`src/rtl/fnd_pkg.sv`:
```
`default_nettype none
// ============================================================================
// Module  : fnd_pkg
// Brief   : Shared constants, FSM encoding and font lookup for the FND scanner
// Revision: 1.0 - initial release
// ============================================================================
package fnd_pkg;

    localparam logic [7:0]  FONT_BLANK = 8'hFF;
    localparam logic [13:0] MAX_VALUE  = 14'd9999;

    // Active-low {dp,g,f,e,d,c,b,a}, digit 9 in the top slot
    localparam logic [9:0][7:0] FONT = {
        8'h90, 8'h80, 8'hF8, 8'h82, 8'h92,
        8'h99, 8'hB0, 8'hA4, 8'hF9, 8'hC0
    };

    localparam logic [0:0] ST_IDLE    = 1'b0;
    localparam logic [0:0] ST_CONVERT = 1'b1;

    localparam logic [3:0]      DIGIT_OFF = 4'b1111;
    localparam logic [3:0][3:0] DIGIT_EN  = {4'b0111, 4'b1011, 4'b1101, 4'b1110};

    function automatic logic [7:0] font_of(input logic [3:0] nib);
        logic [7:0] f;
        f = FONT_BLANK;
        if (nib <= 4'd9) begin
            f = FONT[nib];
        end
        return f;
    endfunction

endpackage
`default_nettype wire

```
`src/rtl/fnd_scan_controller_bin2bcd_seq.sv`:
```
`default_nettype none
// ============================================================================
// Module  : bin2bcd_seq
// Brief   : Captures a saturated 14-bit value and converts it with shift-add-3
// Revision: 1.0 - initial release
// ============================================================================
module bin2bcd_seq
    import fnd_pkg::*;
(
    input  logic        i_clk,
    input  logic        i_reset_n,
    input  logic        i_start,
    input  logic [13:0] i_value,
    output logic        o_busy,
    output logic [15:0] o_bcd,
    output logic        o_done
);

    localparam logic [3:0] LAST_ITER = 4'd13;

    logic [0:0]  state_q, state_d;
    logic [13:0] bin_q, bin_d;
    logic [14:0] bcd_q, bcd_d;
    logic [3:0]  cnt_q, cnt_d;
    logic [14:0] w_adj;
    logic [15:0] w_shift;
    logic [13:0] w_sat;

    assign w_sat = (i_value > MAX_VALUE) ? MAX_VALUE : i_value;

    // Thousands nibble stays <= 4 before the last shift, so it never needs the +3
    always_comb begin
        w_adj[14:12] = bcd_q[14:12];
        for (int k = 0; k < 3; k++) begin
            w_adj[k*4 +: 4] = (bcd_q[k*4 +: 4] >= 4'd5) ? bcd_q[k*4 +: 4] + 4'd3
                                                        : bcd_q[k*4 +: 4];
        end
        w_shift = {w_adj, bin_q[13]};
    end

    always_comb begin
        state_d = state_q;
        bin_d   = bin_q;
        bcd_d   = bcd_q;
        cnt_d   = cnt_q;
        case (state_q)
            ST_IDLE: begin
                if (i_start) begin
                    state_d = ST_CONVERT;
                    bin_d   = w_sat;
                    bcd_d   = '0;
                    cnt_d   = '0;
                end
            end
            ST_CONVERT: begin
                bin_d = {bin_q[12:0], 1'b0};
                bcd_d = w_shift[14:0];
                cnt_d = cnt_q + 4'd1;
                if (cnt_q == LAST_ITER) begin
                    state_d = ST_IDLE;
                end
            end
            default: state_d = ST_IDLE;
        endcase
    end

    always_ff @(posedge i_clk or negedge i_reset_n) begin
        if (!i_reset_n) begin
            state_q <= ST_IDLE;
            bin_q   <= '0;
            bcd_q   <= '0;
            cnt_q   <= '0;
        end else begin
            state_q <= state_d;
            bin_q   <= bin_d;
            bcd_q   <= bcd_d;
            cnt_q   <= cnt_d;
        end
    end

    assign o_busy = (state_q == ST_CONVERT);
    assign o_done = (state_q == ST_CONVERT) && (cnt_q == LAST_ITER);
    assign o_bcd  = w_shift;

endmodule
`default_nettype wire

```
`src/rtl/fnd_scan_controller.sv`:
```
`default_nettype none
// ============================================================================
// Module  : fnd_scan_controller
// Brief   : 4-digit common-anode FND scanner with binary-to-BCD front end
// Revision: 1.0 - initial release
// ============================================================================
module fnd_scan_controller
    import fnd_pkg::*;
#(
    parameter int SYS_CLK_HZ    = 100_000_000,
    parameter int SCAN_HZ       = 1000,
    parameter int BLANK_LEADING = 1
) (
    input  logic        i_clk,
    input  logic        i_reset_n,
    input  logic [13:0] i_value,
    input  logic        i_load,
    output logic        o_busy,
    output logic [1:0]  o_digitSelect,
    output logic [3:0]  o_digit,
    output logic [7:0]  o_font
);

    localparam int DIV = SYS_CLK_HZ / SCAN_HZ;
    localparam int PW  = (DIV > 2) ? $clog2(DIV) : 1;
    localparam logic [PW-1:0] PRESC_LAST = PW'(DIV - 1);

    logic [PW-1:0] presc_q, presc_d;
    logic [1:0]    idx_q, idx_d;
    logic [15:0]   disp_q, disp_d;
    logic [1:0]    sel_q;
    logic [3:0]    digit_q;
    logic [7:0]    font_q, font_d;

    logic          w_busy;
    logic          w_done;
    logic [15:0]   w_bcd;
    logic          w_tick;
    logic [15:0]   w_upper;
    logic          w_blank;

    bin2bcd_seq u_bin2bcd (
        .i_clk     (i_clk),
        .i_reset_n (i_reset_n),
        .i_start   (i_load),
        .i_value   (i_value),
        .o_busy    (w_busy),
        .o_bcd     (w_bcd),
        .o_done    (w_done)
    );

    assign w_tick  = (presc_q == PRESC_LAST);
    assign presc_d = w_tick ? '0 : presc_q + PW'(1);
    assign idx_d   = w_tick ? idx_q + 2'd1 : idx_q;
    assign disp_d  = w_done ? w_bcd : disp_q;

    // Selected digit sits in the low nibble; the rest are the higher digits
    assign w_upper = disp_q >> {idx_q, 2'b00};
    assign w_blank = (BLANK_LEADING != 0) && (idx_q != 2'd0) && (w_upper == 16'd0);
    assign font_d  = w_blank ? FONT_BLANK : font_of(w_upper[3:0]);

    always_ff @(posedge i_clk or negedge i_reset_n) begin
        if (!i_reset_n) begin
            presc_q <= '0;
            idx_q   <= '0;
            disp_q  <= '0;
            sel_q   <= '0;
            digit_q <= DIGIT_OFF;
            font_q  <= FONT_BLANK;
        end else begin
            presc_q <= presc_d;
            idx_q   <= idx_d;
            disp_q  <= disp_d;
            sel_q   <= idx_q;
            digit_q <= DIGIT_EN[idx_q];
            font_q  <= font_d;
        end
    end

    assign o_busy        = w_busy;
    assign o_digitSelect = sel_q;
    assign o_digit       = digit_q;
    assign o_font        = font_q;

endmodule
`default_nettype wire

```
`config.mk`:
```
export PLATFORM = ihp-sg13g2
export DESIGN_NAME = fnd_scan_controller
export DESIGN_NICKNAME = d
export VERILOG_FILES = /design/src/rtl/fnd_pkg.sv /design/src/rtl/fnd_scan_controller_bin2bcd_seq.sv /design/src/rtl/fnd_scan_controller.sv
export SDC_FILE = /design/constraint.sdc
export NUM_CORES = 1
export LEC_CHECK = 0
export CAP_MARGIN = 20
export CORE_ASPECT_RATIO = 1.5
export CORE_MARGIN = 24
export CORE_UTILIZATION = 35
export CTS_BUF_LIST = sg13g2_buf_4 sg13g2_buf_8 sg13g2_buf_16
export DETAILED_ROUTE_END_ITERATION = 10
export DONT_BUFFER_PORTS = 1
export PLACE_DENSITY = 0.59
export SYNTH_ARGS = -nofsm -noshare
export SYNTH_HDL_FRONTEND = slang
export SYNTH_SLANG_ARGS = --single-unit
```
`constraint.sdc`:
```
create_clock -name i_clk -period 1.35 [get_ports i_clk]
set_input_delay 0.2025 -clock i_clk [delete_from_list [all_inputs] [get_ports i_clk]]
set_output_delay 0.2025 -clock i_clk [all_outputs]
set_load 0.03 [all_outputs]
```
==> results of run 1 <==
==> registers in the layout, summed over array words and instances (netlist names) <==
| register | flops |
|---|---|
| disp_q | 16 |
| idx_q | 2 |
| o_digit | 4 |
| o_digitSelect | 2 |
| o_font | 7 |
| presc_q | 17 |
| u_bin2bcd.bcd_q | 15 |
| u_bin2bcd.bin_q | 14 |
| u_bin2bcd.cnt_q | 4 |
| u_bin2bcd.o_busy | 1 |
==> layer usage <==
layer	share of wire, %	vias to the layer above
Metal1	-	1458
Metal4	1.5	0
Metal3	43	44
Metal5	0	-
Metal2	56	1242
==> worst max-delay path, delay by kind of cell (launching register included) <==
family	cells	cell delay (ps)
AOI/OAI and AO/OA	1	90
DFF	1	280
muxes	1	280
and+or+nand+nor	2	450
==> kinds of logic after synthesis <==
logic type	after synthesis	synth area share (%)
mux	15	5.061
simple gates	132	16.01
xor+xnor	22	4.568
flops	82	57.46
other cells	1	0.1038
compound gates	83	11.44
buf+inv	54	5.347
==> repair_timing <==
action / in CTS / in global routing
gates resized for setup: 0 / 0
hold buffers: 0 / 1
setup buffers: 0 / 2
setup endpoints to repair: 0 / 2
endpoints found under the hold margin: 0 / 1
==> power groups by stage <==
stage	clock, mW	combinational, mW	sequential, mW
after floorplan	0	1.20	4.57
after global placement	0	1.42	4.69
after detailed placement	0	1.46	4.69
after CTS	2.63	1.47	4.67
after global routing	2.74	1.64	4.72
final	2.60	1.45	4.66
==> through the flow <==
| stage | setup WS, ps | instances | hold slack [ps] | util [%] | power [mW] |
|---|---|---|---|---|---|
| after floorplan | 98.66 | 389 | 192.2 | - | 5.770 |
| after global placement | 172.3 | 395 | 279.1 | 35.75 | 6.106 |
| after detailed placement | 116.8 | 395 | 283.2 | 35.75 | 6.154 |
| after CTS | 121.1 | 426 | 0.5871 | 39.96 | 8.770 |
| after global routing | 32.82 | 429 | 48.15 | 40.13 | 9.097 |
| final | 121.4 | 429 | 15.89 | 40.13 | 8.717 |
==> how the worst max path moves through the flow <==
stage / startpoint / endpoint / slack, ps / cells past startpoint
after floorplan: idx_q[0] / o_font[4] / 100 / 6
after global placement: idx_q[0] / o_font[5] / 170 / 4
after detailed placement: idx_q[0] / o_font[5] / 120 / 4
after CTS: idx_q[0] / o_font[5] / 120 / 4
after global routing: idx_q[0] / o_font[5] / 30 / 4
final: idx_q[0] / o_font[5] / 120 / 4
==> area by class of cell <==
cell class              count  area share [%]
clock buffers              17           9.529
clock inverters            14          0.9691
inverters                  37           2.561
multi-input cells         252           32.97
flip-flops and latches     82           51.08
tie cells                   1         0.09229
repair buffers             26           2.792
==> layout by cell type (no fill, tap or decap), types with 7 or more instances in the layout <==
cell type   n
nor2_1     34
buf_16     16
buf_1      21
inv_1      51
nand2_1    42
nand3_1    22
mux2_1     10
dfrbpq_1   82
a21oi_1    29
nor3_1      8
a22oi_1     9
xnor2_1    15
o21ai_1    38
xor2_1      7
==> results.py, run 1 <==
metrics = {
    "critical_path": {
        "reg2reg_to": "o_font[5]",
        "path_cells": "mux4_1 > or2_1 > nor4_2 > a221oi_1",
        "r2r_cells": 4,
        "slowest_delay_ps": 280,
        "critical_path_class": "reg2reg",
        "cp_max_fo": 6,
        "critical_path_arrival_ps": 1390,
        "worstPathRequired_ps": 1510,
        "cp-end-kind": "flop",
        "r2r-start": "idx_q[0]",
        "crit_path_start_kind": "flop",
        "slowest_stage": "dfrbpq_1",
        "reg2reg_slack_ps": 120,
    },
    "finish": {
        "seq_area_sq_um": 4017,
        "n_antenna_cell": 0,
        "multi_input_area_sq_um": 2593,
        "drive_gt1_share_pct": 5.828,
        "n_fill_cell": 1198,
        "postLayoutCellArea_sq_um": 7864,
        "syn_to_final_growth_pct": 12.48,
        "nNetsFinal": 434,
    },
    "die": {
        "coreArea_sq_um": 19600,
        "initial_utilization_pct": 35.68,
        "io_pins": 32,
        "fp.dieW_um": 163.4,
        "nWellTaps": 0,
        "dieArea_sq_um": 36130,
        "rows": 45,
        "die_h_um": 221.1,
    },
    "drt": {
        "dr_total_vias": 2744,
        "drc_errors": 0,
        "wl_metal4_um": 157,
        "dr.first_iter.drc_count": 122,
        "routedWlPerCell_um": 24.52,
        "dr.pass1.iters": 4,
        "wl_metal2_mm": 5.868,
        "ant_nets": 0,
        "wl_mm": 10.52,
        "dr_wl_metal3_mm": 4.491,
        "via_per_inst": 6.396,
    },
    "power_and_ir_drop": {
        "swShare_pct": 22.81,
        "clkPwrFrac_pct": 29.8,
        "worst_ir_drop_vdd_mv": 7.044,
        "p_seq_share_pct": 53.5,
        "power_density_nw_per_um2": 1109,
        "pwr-share-comb_pct": 16.7,
        "switching_power_mw": 1.988,
        "internal-power_mw": 6.728,
        "p_leak_nw": 777.8,
    },
    "synth": {
        "yosys.cell_count.top_type": "dfrbpq_1",
        "syn_area_sq_um": 6991,
        "synth_top_area_share_pct": 57.46,
        "syn_nets": 406,
        "ys_seq_area_share_pct": 57.46,
        "yosysTopAreaCell": "dfrbpq_1",
        "synth.area.top_cells": "dfrbpq_1 (57%), o21ai_1 (4.9%), nand2_1 (4.4%)",
        "synth_ff_type": "dfrbpq_1",
        "synthCells": 389,
        "postSynthAreaPerCell_sq_um": 17.97,
        "ys_types": 31,
        "ys_warn_count": 1,
        "ys_seq_elements": 82,
        "synth_common_cells": "dfrbpq_1 (82), nand2_1 (42), o21ai_1 (38)",
    },
    "clocking": {
        "clk_pin_slew_worst_paths_ps": 30,
        "clock_sinks": 82,
        "insertion_delay_ps": 290,
        "cts_max_path_buffers": 2,
        "cts_made_buffers": 17,
        "htree_num_levels": 4,
        "root_buffer": "buf_8",
        "cts_tree": "built",
    },
    "sta": {
        "skew_ps": 3.977,
        "worst_pin_slew_ps": 340.9,
        "report.final.slew_viol_count": 0,
        "rsz0062_at_grt": "false",
        "setup_viol": 0,
        "period_needed_ps": 1229,
        "period_share_pct": 91.01,
        "setup_tns_ps": 0,
        "drv_fanout": 1,
        "slew_headroom_pct": 86.40,
        "hold_violations": 0,
        "max_freq_ghz": 0.8139,
    },
    "global_routing": {
        "grt_pass1_wl_mm": 16.93,
        "grt_pass1_vias": 2733,
        "grtUsagemetal4_pct": 0,
        "grt_use_total_pct": 4.103,
        "metal3_usage_pct": 6.236,
        "grt_max_degree": 83,
        "grt-busiest-layer": "Metal2",
        "grt_use_metal2_pct": 10.63,
        "gr-total-overflow": 0,
        "antenna_found_initial": 0,
    },
    "placed_design": {
        "routabilityCongestion": 0.5186,
        "placed_cell_area_sq_um": 7005,
        "dp_hpwl_mm": 7.423,
        "io_buffers": 0,
    },
    "run_status": {
        "status": "finished with violations",
        "violations": "max-fanout violations",
    },
    "flow_run": {
        "drv_cap": 0,
    },
    "worst_hold_path": {
        "hp-class": "in2async",
    },
}
Note: power is estimated with default switching activity, not from simulation.
==> inputs of run 2 (changes only) <==
Settings changed: CORE_ASPECT_RATIO 1.5 to unset, SKIP_LAST_GASP set to 1.
==> results.py, run 2 (synthesis gave the netlist of run 1 again) <==
metrics = {
    "finish": {
        "n_fill_cell": 1172,
        "largest_reg_flops": 17,
        "layout_commonest_cell": "dfrbpq_1",
        "postLayoutCellArea_sq_um": 7840,
        "syn_to_final_growth_pct": 12.15,
        "multi_input_area_sq_um": 2593,
        "regMostFlops": "presc_q",
        "largest_registers": "presc_q x17, disp_q x16, u_bin2bcd.bcd_q x15",
        "postLayoutCoreUtil_pct": 40.83,
        "n_antenna_cell": 0,
        "seq_area_sq_um": 4017,
        "stdcell_count": 428,
        "drive_gt1_share_pct": 6.075,
        "mostFrequentLayoutCells": "dfrbpq_1 (82), inv_1 (51), nand2_1 (42)",
        "nNetsFinal": 433,
    },
    "drt": {
        "ant_nets": 0,
        "drc_errors": 0,
        "dr.first_iter.drc_count": 178,
        "routedWlPerCell_um": 24.48,
        "wl_mm": 10.48,
        "dr_wl_metal3_mm": 4.945,
        "wl_metal2_mm": 5.420,
        "dr_total_vias": 2716,
        "dr.pass1.iters": 4,
        "wl_metal4_um": 111,
        "via_per_inst": 6.346,
    },
    "critical_path": {
        "worstPathRequired_ps": 1510,
        "critPathBufInv": 0,
        "path_cells": "mux4_1 > or2_1 > nor4_2 > a221oi_1",
        "crit_path_start_kind": "flop",
        "slowest_delay_ps": 300,
        "cp-end-kind": "flop",
        "crit_family": "simple AND/OR/NAND/NOR gates",
        "slowest_stage": "dfrbpq_1",
        "cp_max_fo": 7,
        "critical_path_arrival_ps": 1400,
        "critical_path_class": "reg2reg",
    },
    "flow_run": {
        "drv_cap": 0,
    },
    "placed_design": {
        "routabilityCongestion": 0.5092,
        "io_buffers": 0,
        "place_inst": 396,
        "dp_worst_setup_slack_ps": 82.63,
        "dp_hpwl_mm": 7.217,
        "placed_cell_area_sq_um": 7000,
    },
    "global_routing": {
        "grt_max_degree": 83,
        "grt_pass1_vias": 2794,
        "grt_use_total_pct": 4.112,
        "gr-total-overflow": 0,
        "antenna_found_initial": 0,
        "grt_pass1_wl_mm": 17.24,
    },
    "power_and_ir_drop": {
        "power_density_nw_per_um2": 1112,
        "power_mw": 8.714,
        "worst_ir_drop_vdd_mv": 8.152,
        "p_leak_nw": 752.9,
    },
    "sta": {
        "max_freq_ghz": 0.8027,
        "setup_viol": 0,
        "report.final.slew_viol_count": 0,
        "hold_violations": 0,
        "drv_fanout": 1,
        "worst_pin_slew_ps": 329.5,
        "layout_setup_ws_ps": 104.2,
        "fin_hold_ws_ps": 13.69,
        "setup_tns_ps": 0,
        "period_share_pct": 92.28,
        "slew_headroom_pct": 86.86,
        "skew_ps": 7.184,
        "period_needed_ps": 1246,
        "rsz0062_at_grt": "false",
    },
    "die": {
        "coreArea_sq_um": 19200,
        "fp.dieW_um": 189.3,
        "initial_utilization_pct": 36.40,
        "die_h_um": 189.3,
        "io_pins": 32,
        "rows": 36,
        "nWellTaps": 0,
        "dieArea_sq_um": 35850,
    },
    "clocking": {
        "cts_max_path_buffers": 2,
        "insertion_delay_ps": 290,
        "cts_tree": "built",
        "clk_pin_slew_worst_paths_ps": 30,
        "htree_num_levels": 4,
        "cts_made_buffers": 17,
        "clock_sinks": 82,
        "root_buffer": "buf_8",
        "cts_hold_buffers": 0,
    },
    "run_status": {
        "violations": "max-fanout violations",
        "status": "finished with violations",
    },
    "worst_hold_path": {
        "hp-class": "in2reg",
    },
}
-- run 2: path summary, 6_finish.rpt --
kind                       slack [ps]             endpoint  depth (start not counted)           startpoint
setup reg to reg                  100            o_font[5]                          4             idx_q[0]
min in group asynchronous          20   u_bin2bcd.bin_q[9]                          0            i_reset_n
hold / removal                     10   u_bin2bcd.bin_q[0]                          2           i_value[0]
hold reg to reg                   290  u_bin2bcd.bin_q[13]                          2  u_bin2bcd.bin_q[12]
max in group asynchronous        1250            disp_q[4]                          0            i_reset_n
setup / recovery                  100            o_font[5]                          4             idx_q[0]
-- run 2: area by class of cell --
class                   count  area share [%]
clock buffers              17           9.558
clock inverters            14          0.9720
flip-flops and latches     82           51.24
repair buffers             25           2.499
tie cells                   1         0.09257
inverters                  37           2.569
multi-input cells         252           33.07
-- run 2: routing by layer --
metal	global-route usage, %	part of all wire, %	vias to the layer above
Metal3	7.042	47	25
Metal5	0	0	-
Metal1	-	-	1457
Metal4	0	1.1	0
Metal2	9.668	52	1234
-- run 2: power breakdown --
| part | internal (mW) | switching (mW) |
|---|---|---|
| sequential | 4.30 | 0.350 |
| clock | 1.80 | 0.809 |
| combinational | 0.616 | 0.831 |
-- run 2: repair_timing --
action,in CTS,in global routing
setup buffers,0,1
endpoints found under the setup margin,0,5
resized for setup,0,0
==> inputs of run 3 (changes only) <==
Settings changed: PLACE_DENSITY 0.59 to 0.61, SLEW_MARGIN set to 5.
Clock period 1.35 ns to 1.1 ns, I/O delays scaled along.
==> results.py, run 3 (synthesis gave the netlist of run 1 again) <==
metrics = {
    "clocking": {
        "clk_pin_slew_worst_paths_ps": 30,
        "root_buffer": "buf_8",
        "cts_max_path_buffers": 2,
        "cts_made_buffers": 17,
        "clock_sinks": 82,
        "insertion_delay_ps": 300,
        "htree_num_levels": 4,
        "cts_tree": "built",
    },
    "finish": {
        "postLayoutCellArea_sq_um": 8165,
        "largest_reg_flops": 17,
        "n_fill_cell": 1150,
        "layout_commonest_cell": "dfrbpq_1",
        "nNetsFinal": 460,
        "mostFrequentLayoutCells": "dfrbpq_1 (75), inv_1 (50), nand2_1 (42)",
        "syn_to_final_growth_pct": 16.79,
        "largest_registers": "presc_q x17, disp_q x16, u_bin2bcd.bcd_q x15",
        "stdcell_count": 455,
        "regMostFlops": "presc_q",
        "drive_gt1_share_pct": 9.670,
        "n_antenna_cell": 0,
    },
    "flow_run": {
        "drv_cap": 0,
    },
    "placed_design": {
        "routabilityCongestion": 0.5091,
        "placed_cell_area_sq_um": 7176,
        "dp_hpwl_mm": 7.477,
        "io_buffers": 0,
        "place_inst": 413,
    },
    "drt": {
        "dr_wl_metal3_mm": 5.088,
        "dr_total_vias": 2832,
        "wl_metal4_um": 125,
        "via_per_inst": 6.224,
        "dr.first_iter.drc_count": 117,
        "wl_metal2_mm": 5.592,
        "wl_mm": 10.81,
        "ant_nets": 0,
        "routedWlPerCell_um": 23.75,
        "dr.pass1.iters": 4,
        "drc_errors": 0,
    },
    "sta": {
        "setup_viol": 0,
        "max_freq_ghz": 0.9318,
        "rsz0062_at_grt": "true",
        "skew_ps": 7.644,
        "period_needed_ps": 1073,
        "fin_hold_ws_ps": -11.35,
        "period_share_pct": 97.56,
        "drv_fanout": 1,
        "slew_headroom_pct": 90.23,
        "hold_violations": 10,
        "worst_pin_slew_ps": 245.0,
        "report.final.slew_viol_count": 0,
    },
    "die": {
        "rows": 36,
        "io_pins": 32,
        "coreArea_sq_um": 19200,
        "dieArea_sq_um": 35850,
        "nWellTaps": 0,
        "die_h_um": 189.3,
        "fp.dieW_um": 189.3,
        "initial_utilization_pct": 36.40,
    },
    "global_routing": {
        "antenna_found_initial": 0,
        "grt_pass1_vias": 2892,
        "grt_pass1_wl_mm": 17.59,
        "grt_use_total_pct": 4.172,
        "gr-total-overflow": 0,
        "grt_max_degree": 83,
    },
    "critical_path": {
        "critPathBufInv": 0,
        "cp-end-kind": "flop",
        "crit_path_start_kind": "flop",
        "slowest_delay_ps": 260,
        "slowest_stage": "mux4_1",
        "path_cells": "mux4_1 > or2_1 > a21o_1 > a221oi_1",
        "critical_path_class": "reg2reg",
        "critical_path_arrival_ps": 1230,
        "crit_family": "compound AO/OA/AOI/OAI gates",
        "worstPathRequired_ps": 1250,
        "cp_max_fo": 6,
    },
    "power_and_ir_drop": {
        "power_density_nw_per_um2": 1329,
        "worst_ir_drop_vdd_mv": 13.66,
        "p_leak_nw": 740.1,
    },
    "run_status": {
        "violations": "negative hold slack, max-fanout violations",
        "status": "finished with violations",
    },
    "worst_hold_path": {
        "hp-class": "in2async",
    },
}
[run 3: cell count changes in the layout (fill, tap and decap cells not counted), sizes merged]
cell         before  now
dlygate4sd3       0    1
buf              42   68
[run 3: cell type report]
cell class | instances | area [sq um] | area share, %
flip-flops and latches | 82 | 4030 | 49.36
multi-input cells | 252 | 2607 | 31.93
clock buffers | 17 | 749.3 | 9.178
repair buffers | 52 | 491.7 | 6.022
inverters | 37 | 203.2 | 2.489
clock inverters | 14 | 76.20 | 0.9333
tie cells | 1 | 7.258 | 0.08889
[run 3: worst register-to-register path, stage by stage (launching register included)]
cell,delay (ps)
dfrbpq_2,240
mux4_1,270
or2_1,150
a21o_1,140
a221oi_1,140
[run 3: where the power goes]
group	internal [mW]	total (mW)	switching, mW
Sequential	5.28	5.69	0.412
Combinational	0.867	1.95	1.08
Clock	2.21	3.21	0.993
[run 3: path summary, 6_finish.rpt]
check / start / end / slack [ps] / cells after the start
hold reg to reg: u_bin2bcd.bin_q[12] / u_bin2bcd.bin_q[13] / 280 / 2
max in group asynchronous: i_reset_n / presc_q[13] / 1050 / 0
hold / removal: i_reset_n / u_bin2bcd.bin_q[11] / -10 / 0
setup / recovery: idx_q[0] / o_font[3] / 30 / 4
min in group i_clk: i_load / u_bin2bcd.bin_q[0] / 10 / 2
setup reg to reg: idx_q[0] / o_font[3] / 30 / 4
[run 3: repair_timing]
action	in CTS	in global routing
gates resized for setup	5	13
gates cloned	0	0
hold buffers	1	0
hold endpoints to repair	1	0
pin swaps	1	8
endpoints found under the setup margin	3	16
setup buffers	1	9
[run 3: stage by stage]
stage	util, %	setup WS (ps)	TNS (ps)	power (mW)	hold slack (ps)
3_3_place_gp	37.37	40.52	0	7.528	270.4
4_1_cts	41.95	7.827	0	10.87	3.521
5_1_grt	42.52	-34.44	-115.7	11.36	7.914
6_report	42.52	26.83	0	10.85	-11.35
2_1_floorplan	-	-66.50	-338.6	7.091	192.2
3_5_place_dp	37.37	-3.787	-3.787	7.605	267.5
[run 3: per-layer routing]
metal   vias to the layer above  share of wire [%]  GRT usage, %
Metal1                     1512                  -             -
Metal2                     1286                 52         10.08
Metal3                       34                 47         6.937
Metal4                        0                1.2             0
Metal5                        -                  0             0
